==> config.mk <==
export PLATFORM = ihp-sg13g2
export DESIGN_NAME = mem_port_arbiter
export DESIGN_NICKNAME = d
export VERILOG_FILES = /design/src/rtl/mem_port_arbiter.sv
export SDC_FILE = /design/constraint.sdc
export NUM_CORES = 1
export LEC_CHECK = 0
export ABC_CLOCK_PERIOD_IN_PS = 1700
export BUFFER_PORTS_ARGS = -buffer_cell sg13g2_buf_2
export CORE_MARGIN = 30
export CORE_UTILIZATION = 45
export DETAILED_ROUTE_END_ITERATION = 10
export PLACE_DENSITY = 0.81
export SYNTH_ARGS = -nofsm -noshare
export SYNTH_HDL_FRONTEND = slang
export SYNTH_SLANG_ARGS = --single-unit
==> constraint.sdc <==
create_clock -name clk -period 1.7 [get_ports clk]
set_input_delay 0.425 -clock clk [delete_from_list [all_inputs] [get_ports clk]]
set_output_delay 0.425 -clock clk [all_outputs]
set_load 0.1 [all_outputs]
==> src/rtl/mem_port_arbiter.sv <==
// mem_port_arbiter: shares one single-ported memory between fetch (I) and data (D) with D priority, I anti-starvation and timeout
module mem_port_arbiter #(
    parameter int ADDR_W       = 16,
    parameter int DATA_W       = 16,
    parameter int STARVE_LIMIT = 3,
    parameter int TIMEOUT      = 15
) (
    input  logic              clk,
    input  logic              reset_n,
    input  logic              i_req,
    input  logic [ADDR_W-1:0] i_addr,
    output logic [DATA_W-1:0] i_rdata,
    output logic              i_ack,
    input  logic              d_req,
    input  logic              d_we,
    input  logic [ADDR_W-1:0] d_addr,
    input  logic [DATA_W-1:0] d_wdata,
    output logic [DATA_W-1:0] d_rdata,
    output logic              d_ack,
    output logic              i_err,
    output logic              d_err,
    output logic              mem_read,
    output logic              mem_write,
    output logic [ADDR_W-1:0] mem_addr,
    output logic [DATA_W-1:0] mem_wdata,
    input  logic [DATA_W-1:0] mem_rdata,
    input  logic              mem_ack
);
    localparam int SW = $clog2(STARVE_LIMIT + 1);
    localparam int TW = $clog2(TIMEOUT + 1);

    typedef enum logic [1:0] {IDLE, BUSY_I, BUSY_D} state_t;

    state_t            r_state;
    state_t            w_next;
    logic [SW-1:0]     r_starve_cnt;
    logic [TW-1:0]     r_tmo_cnt;
    logic [ADDR_W-1:0] r_addr;
    logic [DATA_W-1:0] r_wdata;
    logic              r_we;
    logic              w_starved;
    logic              w_grant_d;
    logic              w_grant_i;
    logic              w_tmo;
    logic              w_busy_i;
    logic              w_busy_d;

    // I is forced only once D has won STARVE_LIMIT grants in a row while I waited
    assign w_starved = r_starve_cnt == SW'(STARVE_LIMIT);
    assign w_grant_d = d_req & !(i_req & w_starved);
    assign w_grant_i = !w_grant_d & i_req;
    assign w_tmo     = r_tmo_cnt == TW'(TIMEOUT);
    assign w_busy_i  = r_state == BUSY_I;
    assign w_busy_d  = r_state == BUSY_D;
    assign mem_addr  = r_addr;
    assign mem_wdata = r_wdata;

    // state register
    always_ff @(posedge clk) begin
        if (!reset_n) r_state <= IDLE;
        else          r_state <= w_next;
    end

    // next state: registered grant from IDLE, return to IDLE on ack or timeout
    always_comb begin
        w_next = (r_state == IDLE) ? (w_grant_d ? BUSY_D : w_grant_i ? BUSY_I : IDLE)
               : (mem_ack | w_tmo) ? IDLE : r_state;
    end

    // request latches, starvation and timeout counters
    always_ff @(posedge clk) begin
        if (!reset_n) begin
            r_starve_cnt <= '0;
            r_tmo_cnt    <= '0;
            r_addr       <= '0;
            r_wdata      <= '0;
            r_we         <= 1'b0;
        end else if (r_state == IDLE) begin
            r_tmo_cnt    <= '0;
            r_starve_cnt <= (w_grant_d & i_req) ? (w_starved ? r_starve_cnt : r_starve_cnt + SW'(1)) : '0;
            if (w_grant_d) begin
                r_addr  <= d_addr;
                r_wdata <= d_wdata;
                r_we    <= d_we;
            end else if (w_grant_i) begin
                r_addr <= i_addr;
                r_we   <= 1'b0;
            end
        end else begin
            r_tmo_cnt <= r_tmo_cnt + TW'(1);
        end
    end

    // memory commands and completion pulses; ack wins over timeout on the same cycle
    always_comb begin
        mem_read  = w_busy_i | (w_busy_d & !r_we);
        mem_write = w_busy_d & r_we;
        i_ack     = w_busy_i & mem_ack;
        d_ack     = w_busy_d & mem_ack;
        i_err     = w_busy_i & !mem_ack & w_tmo;
        d_err     = w_busy_d & !mem_ack & w_tmo;
        i_rdata   = (w_busy_i & mem_ack) ? mem_rdata : '0;
        d_rdata   = (w_busy_d & mem_ack) ? mem_rdata : '0;
    end
endmodule

# == Yosys cells after proc, flatten, opt, wreduce, memory -nomap -nowiden ==
# Cells that the tools add are included.
# classes
n_addsub,2
eq_ne,5
n_mux,12
n_bitwise,15
n_reduce_logical,11
# op_table
op,count
16-bit two-way mux,4
1-bit AND,12
2-bit two-way mux,5
2-bit AND reduction,3
"4-bit by 1-bit adder with 4-bit output, second input constant",1
"2-bit equality test, second input constant",2
"4-bit equality test, second input constant",1
1-bit zero test,4
2-bit nonzero test,2
1-bit two-way mux,3
"2-bit by 1-bit adder with 2-bit output, second input constant",1
"2-bit by 1-bit equality test with 1-bit output, second input constant",1
2-bit zero test,1
"2-bit != test, second input constant",1
1-bit bitwise OR,2
2-bit OR reduction,1
1-bit NOT,1
# word_totals
register_bits,41
word_cells,51

# == Longest topological paths before layout ==
# Gate-level depths: netlist (run 1).
# logic_depth
word_depth,9
ltp_mapped,6
depth_no_buf,4

# == Worst setup path after synthesis (run 1) ==
# Ideal clock, no wire load.
# synth_timing
kind,input to output
startpoint,input mem_ack
endpoint,output i_rdata[10]
arrival_ns,1.473
required_time_ns,1.275
path_slack_ns,-0.198
cell_stages,4
n_path_buf,1
cell_sequence,inv_1 nor2_2 buf_1 and2_1
# synth_via
elab_chain_len,2
# synth_lines
item,line,source
from (decl),27,input logic mem_ack
1-bit AND,-,
via i_ack,13,"output logic i_ack,"
16-bit two-way mux,102,i_rdata = (w_busy_i & mem_ack) ? mem_rdata : '0;
to (decl),12,"output logic [DATA_W-1:0] i_rdata,"
# The timed path passes the listed nets, and every way through them passes these cells.

# == Final worst setup path (run 1) ==
# layout_timing
startpoint,register r_state[0]
endpoint,output d_rdata[8]
# layout_via
elab_chain_len,3
# layout_lines
item,line,source
from (decl),34,state_t r_state;
from (signal assigned),61,else r_state <= w_next;
2-bit equality test,54,assign w_busy_d = r_state == BUSY_D;
1-bit AND,103,d_rdata = (w_busy_d & mem_ack) ? mem_rdata : '0;
16-bit two-way mux,103,
to (decl),18,"output logic [DATA_W-1:0] d_rdata,"
# No other way between the ends.

==> results of run 1 <==
## worst max-delay path by stage
stage,from,endpoint,cells past startpoint
final,r_state[0]$_SDFFE_PN0P_,d_rdata[8],5
after CTS,r_state[1]$_SDFFE_PN0P_,i_rdata[10],5
after global routing,r_state[0]$_SDFFE_PN0P_,d_rdata[8],5
after global placement,mem_ack,i_rdata[13],6
after detailed placement,mem_ack,i_rdata[12],6
after floorplan,mem_ack,d_rdata[10],4
## critical path, stage by stage, from the launching register on
cell,delay (ns)
dfrbpq_1,0.23
nand2b_2,0.17
nor2_2,0.14
buf_4,0.15
and2_1,0.10
buf_4,0.17
## cell usage after synthesis, drive strengths merged
cell type	number	area, µm²
a21oi	35	318
a22oi	2	21.7
and2	51	463
and3	1	12.7
buf	14	169
dfrbpq	41	2010
inv	3	16.3
mux2	16	290
nand2	21	152
nand2b	3	27.2
nand3	3	27.2
nand3b	1	12.7
nand4	1	10.9
nor2	13	105
nor2b	1	12.7
nor3	2	18.1
o21ai	20	181
tiehi	1	7.26
xnor2	1	14.5
xor2	2	29.0
## registers in the layout, indices dropped and copies added, names as in the netlist
| signal | flops |
|---|---|
| mem_addr | 16 |
| mem_wdata | 16 |
| r_tmo_cnt | 4 |
| r_starve_cnt | 2 |
| r_state | 2 |
| r_we | 1 |
## power breakdown
group,internal [mW],switching (mW)
registers,1.39,0.0283
clock network,0.207,0.218
logic,0.176,0.453
## area by class of cell
cell class                 count  area, µm²  share of cell area, %
inverter                       3       16.3                  0.282
multi-input combinational    173       1740                   30.1
tie                           41        298                   5.14
clock inverter                 7       38.1                  0.659
timing repair buffer         160       1550                   26.9
sequential                    41       2010                   34.7
clock buffer                   9        131                   2.26
## per-layer routing
metal | vias to the layer above | wire [µm] | track usage [%]
Metal1 | 1165 | - | -
Metal5 | - | 0 | 0
Metal4 | 0 | 64 | 0.115
Metal3 | 10 | 5060 | 10.4
Metal2 | 990 | 6940 | 17.2
## cell families after synthesis
| logic type | after synthesis |
|---|---|
| AND/OR/NAND/NOR | 97 |
| AO/OA/AOI/OAI | 57 |
| flip-flops | 41 |
| buffers and inverters | 17 |
| multiplexers | 16 |
| XOR/XNOR | 3 |
| other | 1 |
## timing repair
action                     CTS  global route
setup buffers                0             2
setup endpoints to repair    9            26
pin swaps                    0             1
hold endpoints to repair     0             0
gates resized for setup      9            19
==> results.toml, run 1 <==
[worst_setup_path]
cp-start-kind = "register"
crit_path_max_fanout = 8
worst_r2r_endpoint = "mem_wdata[15]$_SDFFE_PN0P_"
r2r_start = "r_state[1]$_SDFFE_PN0P_"
worst-r2r-cell-count = 5
crit_type = "reg2out"
cp.arrival_ns = 1.19
required_ns = 1.27
critPathCaptureType = "output port"
r2r_setup_slack_ns = 0.43

[drt]
route.vias.total = 2165
ant_nets = 0
firstDrtPassIters = 4
drt_iter0_drc = 113
drt_wl_total_mm = 12.1
drc = 0
viasPerCell = 4.99
post_drt_wl_per_cell_um = 27.8

[clock_network]
numCtsBuffers = 9
path_clk_slew_ns = 0.04
clock_sinks = 41
clockBufferDepth = 2
cts_tree = "built"
cts_hold_buf = 0
clk-insertion-delay-late_ns = 0.23
htree_levels = 3
cts_root_buf = "buf_4"

[worst_hold_path]
hold_class = "reg2reg"
worstHoldStart = "r_tmo_cnt[0]$_SDFF_PP0_"
hold_path_depth = 1
holdPathEnd = "r_tmo_cnt[0]$_SDFF_PP0_"

[sta]
fin_crit_sh_pct = 95.2
max_freq_ghz = 0.618
slew_viol_final = 0
skew_ns = 0.00310
tightest_slew_ns = 0.235
finalHoldViolations = 0
maxSlewHeadroom_pct = 90.6
finalSetupTns_ns = 0
fin_ws_ns = 0.0818
hold_ws_ns = 0.320
setup_violations = 0
drv_fanout = 0
min_period_ns = 1.62

[run]
drv_cap = 0

[power_and_ir_drop]
vdd_drop_max_uv = 6710
power_mw = 2.47
p_per_area_nw_per_um2 = 428
leakage_nw = 199

[layout]
layout_commonest_cell = "buf_2"
stdcell_area_um2 = 5780
post-route-util_pct = 68.8
fin_cells = 434
layout_common_cells = "buf_2 (117), and2_1 (42), dfrbpq_1 (41), tiehi (41), a21oi_1 (35)"
area_growth_syn_to_layout_pct = 48.4
diodes = 0
drive_gt1_share_pct = 38.7
nNetsFinal = 499
fillerInstances = 438

[grt]
grt_util_all_layers_pct = 6.73
grt_pass1_vias = 2279
grt_antenna_before_repair = 0
grt_overflow_total = 0
grt_pass1_wl_mm = 17.0
grt_max_degree = 9

[synthesis]
synth_xor_xnor_area_share_pct = 1.12
synth_cells = 232
ys_seq_area_share_pct = 51.5
yosys_warnings = 1
netlist_area_um2 = 3900
synthSimpleGateAreaFrac_pct = 21.6
synthMuxAreaShare_pct = 7.45
syn_area_per_cell_um2 = 16.8
synth_comb_area_leader = "simple AND/OR/NAND/NOR gates"
synth.distinct_cells = 24
synth_compound_area_share_pct = 13.4
ys_ff_latch = 41

[floorplanning]
die_w_um = 153
coreArea_um2 = 8400
rows = 24
io_pins = 140
start_util_pct = 46.4
tapCellCount = 0
die_h_um = 153
dieArea_um2 = 23400

[placed_design]
portBuffers = 139
dp_slack_ns = 0.0757
place_area_um2 = 5450
place_congestion = 0.565
place_inst = 416
hpwl_mm = 10.3

[outcome]
status = "finished, final reports clean"
(Power assumes the default switching activity.)
==> run 2, diff against run 1 <==
--- a/config.mk
+++ b/config.mk
@@ -7,10 +7,13 @@
 export LEC_CHECK = 0
 export ABC_CLOCK_PERIOD_IN_PS = 1700
 export BUFFER_PORTS_ARGS = -buffer_cell sg13g2_buf_2
+export CELL_PAD_IN_SITES_DETAIL_PLACEMENT = 1
+export CELL_PAD_IN_SITES_GLOBAL_PLACEMENT = 1
 export CORE_MARGIN = 30
-export CORE_UTILIZATION = 45
+export CORE_UTILIZATION = 36
 export DETAILED_ROUTE_END_ITERATION = 10
-export PLACE_DENSITY = 0.81
+export PLACE_DENSITY_LB_ADDON = 0.1
+export RECOVER_POWER = 25
 export SYNTH_ARGS = -nofsm -noshare
 export SYNTH_HDL_FRONTEND = slang
 export SYNTH_SLANG_ARGS = --single-unit
==> results.toml, run 2 (synthesis gave the netlist of run 1 again) <==
[sta]
setup_violations = 0
min_period_ns = 1.59
max_freq_ghz = 0.628
fin_crit_sh_pct = 93.7
rsz0062_at_grt = "yes"
maxSlewHeadroom_pct = 82.5
slew_viol_final = 0
skew_ns = 0.00565
drv_fanout = 0
tightest_slew_ns = 0.439
finalHoldViolations = 0

[layout]
layout_commonest_cell = "buf_2"
nNetsFinal = 500
area_growth_syn_to_layout_pct = 60.9
layout_common_cells = "buf_2 (111), and2_1 (42), dfrbpq_1 (41), tiehi (41), a21oi_1 (35)"
stdcell_area_um2 = 6270
fillerInstances = 729
drive_gt1_share_pct = 36.3
post-route-util_pct = 59.3
diodes = 0

[clock_network]
htree_levels = 3
clockBufferDepth = 2
clk-insertion-delay-late_ns = 0.22
cts_root_buf = "buf_4"
cts_tree = "built"
path_clk_slew_ns = 0.04
numCtsBuffers = 9
cts_hold_buf = 0
clock_sinks = 41

[drt]
post_drt_wl_per_cell_um = 30.1
firstDrtPassIters = 4
drt_iter0_drc = 101
route.vias.total = 2162
drt_wl_total_mm = 13.1
viasPerCell = 4.97
drc = 0
ant_nets = 0

[floorplanning]
die_w_um = 164
tapCellCount = 0
start_util_pct = 36.8
io_pins = 140
coreArea_um2 = 10600
die_h_um = 164
rows = 27
dieArea_um2 = 26900

[worst_setup_path]
cpPeakStageDelay_ns = 0.23
cp.arrival_ns = 1.17
cp-start-kind = "register"
crit_chain = "nand2b_1 > nor2_2 > buf_2 > and2_1 > buf_16"
crit_path_max_fanout = 8
critPathCaptureType = "output port"
crit_type = "reg2out"
cpMaxStageDelayCell = "dfrbpq_1"
required_ns = 1.27

[power_and_ir_drop]
seq_power_share_pct = 56.4
vdd_drop_max_uv = 4250
pwr-share-clk_pct = 17.6
p_int_mw = 1.80
power_frac_comb_pct = 26.0
p_per_area_nw_per_um2 = 402
leakage_nw = 283
p_sw_uw = 724
swShare_pct = 28.7

[worst_hold_path]
hold_class = "reg2reg"

[placed_design]
place_congestion = 0.564
hpwl_mm = 11.3
portBuffers = 139
place_area_um2 = 6110

[grt]
grt_util_all_layers_pct = 6.53
grt_overflow_total = 0
grt_pass1_vias = 2379
grt_antenna_before_repair = 0
grt_max_degree = 9
grt_pass1_wl_mm = 18.6

[run]
drv_cap = 0

[outcome]
status = "finished, final reports clean"
run 2: what timing repair did:
item                                    in CTS  in global routing
endpoints found under the setup margin       9                 16
setup buffers                                1                  0
resized for setup                            0                  2
run 2: per-stage QoR:
step	setup slack (ns)	hold WS [ns]	power, mW	std cells	TNS, ns
6_report	0.107	0.324	2.52	435	0
3_3_place_gp	0.119	0.307	2.09	418	0
3_5_place_dp	0.0629	0.310	2.10	418	0
4_1_cts	0.0282	0.325	2.55	435	0
5_1_grt	-0.000495	0.339	2.62	435	-0.000495
2_1_floorplan	-0.00319	0.282	1.90	272	-0.0287
run 2: cell type report:
type | count | area (µm²) | area share, %
clock inverters | 7 | 38.1 | 0.608
repair buffers | 161 | 2050 | 32.7
flip-flops and latches | 41 | 2010 | 32.0
inverters | 3 | 16.3 | 0.260
multi-input cells | 173 | 1730 | 27.6
tie cells | 41 | 298 | 4.75
clock buffers | 9 | 131 | 2.08
run 2: worst paths after layout:
check / start / end / slack, ns / depth (start not counted)
max: r_state[0]$_SDFFE_PN0P_ / d_rdata[10] / 0.11 / 5
min: r_tmo_cnt[0]$_SDFF_PP0_ / r_tmo_cnt[0]$_SDFF_PP0_ / 0.32 / 1
max reg2reg: r_state[1]$_SDFFE_PN0P_ / mem_wdata[11]$_SDFFE_PN0P_ / 0.48 / 5
min reg2reg: r_tmo_cnt[0]$_SDFF_PP0_ / r_tmo_cnt[0]$_SDFF_PP0_ / 0.32 / 1
run 2: power groups by stage:
stage / Sequential (mW) / Combinational (mW) / Clock, mW
CTS: 1.42 / 0.666 / 0.466
global route: 1.42 / 0.694 / 0.504
detailed placement: 1.44 / 0.663 / 0
finish: 1.42 / 0.656 / 0.444
global placement: 1.43 / 0.655 / 0
floorplan: 1.65 / 0.243 / 0
run 2: critical path, delay by kind of cell, from the launching register on:
family | cells | cell delay, ns
buffers and inverters | 2 | 0.26
and+or+nand+nor | 3 | 0.45
DFF | 1 | 0.23
run 2: metal layers:
| metal | wire, µm | share of wire (%) | GRT usage [%] |
|---|---|---|---|
| Metal5 | 0 | 0 | 0 |
| Metal4 | 173 | 1.3 | 0 |
| Metal2 | 7420 | 57 | 17.2 |
| Metal3 | 5510 | 42 | 9.73 |
==> run 3, diff against run 2 <==
--- a/config.mk
+++ b/config.mk
@@ -6,12 +6,12 @@
 export NUM_CORES = 1
 export LEC_CHECK = 0
 export ABC_CLOCK_PERIOD_IN_PS = 1700
-export BUFFER_PORTS_ARGS = -buffer_cell sg13g2_buf_2
 export CELL_PAD_IN_SITES_DETAIL_PLACEMENT = 1
 export CELL_PAD_IN_SITES_GLOBAL_PLACEMENT = 1
 export CORE_MARGIN = 30
-export CORE_UTILIZATION = 36
+export CORE_UTILIZATION = 45
 export DETAILED_ROUTE_END_ITERATION = 10
+export DONT_BUFFER_PORTS = 1
 export PLACE_DENSITY_LB_ADDON = 0.1
 export RECOVER_POWER = 25
 export SYNTH_ARGS = -nofsm -noshare
==> results.toml, run 3 (synthesis gave the netlist of run 1 again) <==
[clock_network]
cts_tree = "built"
htree_levels = 3
cts_root_buf = "buf_4"
path_clk_slew_ns = 0.04
clock_sinks = 41
clockBufferDepth = 2
clk-insertion-delay-late_ns = 0.22
numCtsBuffers = 9

[floorplanning]
die_h_um = 153
start_util_pct = 46.4
rows = 24
io_pins = 140
coreArea_um2 = 8400
tapCellCount = 0
die_w_um = 153
dieArea_um2 = 23400

[drt]
viasPerCell = 5.37
drc = 0
drt_wl_total_mm = 11.8
route.vias.total = 1750
post_drt_wl_per_cell_um = 36.2
firstDrtPassIters = 4
drt_iter0_drc = 48
ant_nets = 0

[grt]
grt_pass1_vias = 1972
grt_max_degree = 35
grt_util_all_layers_pct = 6.82
grt_antenna_before_repair = 0
grt_pass1_wl_mm = 16.7
grt_overflow_total = 0

[worst_setup_path]
critPathCaptureType = "output port"
worst-r2r-cell-count = 5
crit_path_max_fanout = 7
required_ns = 1.27
r2r_setup_slack_ns = 0.36
worst_r2r_endpoint = "mem_wdata[5]$_SDFFE_PN0P_"
r2r_start = "r_state[1]$_SDFFE_PN0P_"
cp-start-kind = "register"
cp.arrival_ns = 1.16
crit_type = "reg2out"

[layout]
layout.area.seq_um2 = 2010
drive_gt1_share_pct = 19.6
nNetsFinal = 391
diodes = 0
layout_commonest_cell = "and2_1"
area_growth_syn_to_layout_pct = 36.7
fin_cells = 326
layout_common_cells = "and2_1 (42), dfrbpq_1 (41), tiehi (41)"
multiInputGateArea_um2 = 1730
fillerInstances = 544

[sta]
hold_ws_ns = 0.294
tightest_slew_ns = 0.472
finalSetupTns_ns = 0
maxSlewHeadroom_pct = 81.2
rsz0062_at_grt = "no"
finalHoldViolations = 0
fin_crit_sh_pct = 93.2
drv_fanout = 0
setup_violations = 0
slew_viol_final = 0
min_period_ns = 1.58
skew_ns = 0.00377
fin_ws_ns = 0.116
max_freq_ghz = 0.631

[placed_design]
portBuffers = 0
hpwl_mm = 10.3
dp_slack_ns = 0.232
place_inst = 310
place_congestion = 0.599

[worst_hold_path]
hold_path_depth = 1
worstHoldStart = "reset_n"
holdPathEnd = "mem_wdata[10]$_SDFFE_PN0P_"
hold_class = "in2reg"

[run]
drv_cap = 0

[outcome]
status = "finished, final reports clean"

[power_and_ir_drop]
leakage_nw = 206
p_per_area_nw_per_um2 = 449
vdd_drop_max_uv = 2990
[run 3: cell count changes in the layout (fill, tap and decap cells not counted)]
cell / before / now
buf_1: 27 / 11
buf_2: 111 / 9
nor2_2: 3 / 2
buf_8: 9 / 23
nor2_1: 10 / 11
buf_16: 14 / 9
[run 3: power by group]
| part | internal (mW) | switching [mW] |
|---|---|---|
| clock | 0.207 | 0.218 |
| combinational | 0.123 | 0.190 |
| sequential | 1.39 | 0.263 |
[run 3: critical path: stages, from the launching register on]
cell and delay [ns]:
dfrbpq_1 0.22, nand2b_2 0.17, nor2_2 0.16, buf_1 0.15
and2_1 0.13, buf_8 0.11
[run 3: area by class of cell]
class                      instances  share of cell area, %
clock buffer                       9                   2.45
clock inverter                     7                  0.715
inverter                           3                  0.306
multi-input combinational        173                   32.4
sequential                        41                   37.7
tie                               41                   5.58
timing repair buffer              52                   20.9
[run 3: through the flow]
step | cell area [µm²] | util, % | total power, mW
finish | 5330 | 63.4 | 2.39
global route | 5330 | 63.4 | 2.48
CTS | 5330 | 63.4 | 2.42
floorplan | 4220 | - | 1.90
detailed placement | 5160 | 61.4 | 1.99
global placement | 5160 | 61.4 | 1.98
[run 3: worst max path at each step]
| stage | from | end | slack [ns] | cells past startpoint |
|---|---|---|---|---|
| after floorplan | mem_ack | d_rdata[10] | -0.003 | 4 |
| after global placement | mem_ack | i_rdata[7] | 0.25 | 5 |
| final | r_state[0]$_SDFFE_PN0P_ | d_rdata[4] | 0.12 | 5 |
| after detailed placement | mem_ack | i_rdata[7] | 0.23 | 5 |
| after global routing | r_state[0]$_SDFFE_PN0P_ | d_rdata[0] | 0.02 | 5 |
| after CTS | r_state[1]$_SDFFE_PN0P_ | d_rdata[13] | 0.01 | 5 |
[run 3: per-layer routing]
layer	wire, µm	part of all wire (%)	global-route usage [%]	vias up
Metal1	-	-	-	952
Metal3	5600	47	11.7	5
Metal4	15	0.13	0	0
Metal2	6180	52	16.1	793
Metal5	0	0	0	-
[run 3: repair_timing]
item	4_1_cts	5_1_grt
setup buffers	0	0
endpoints found under the setup margin	0	20
hold buffers	0	0
gates resized for setup	0	3
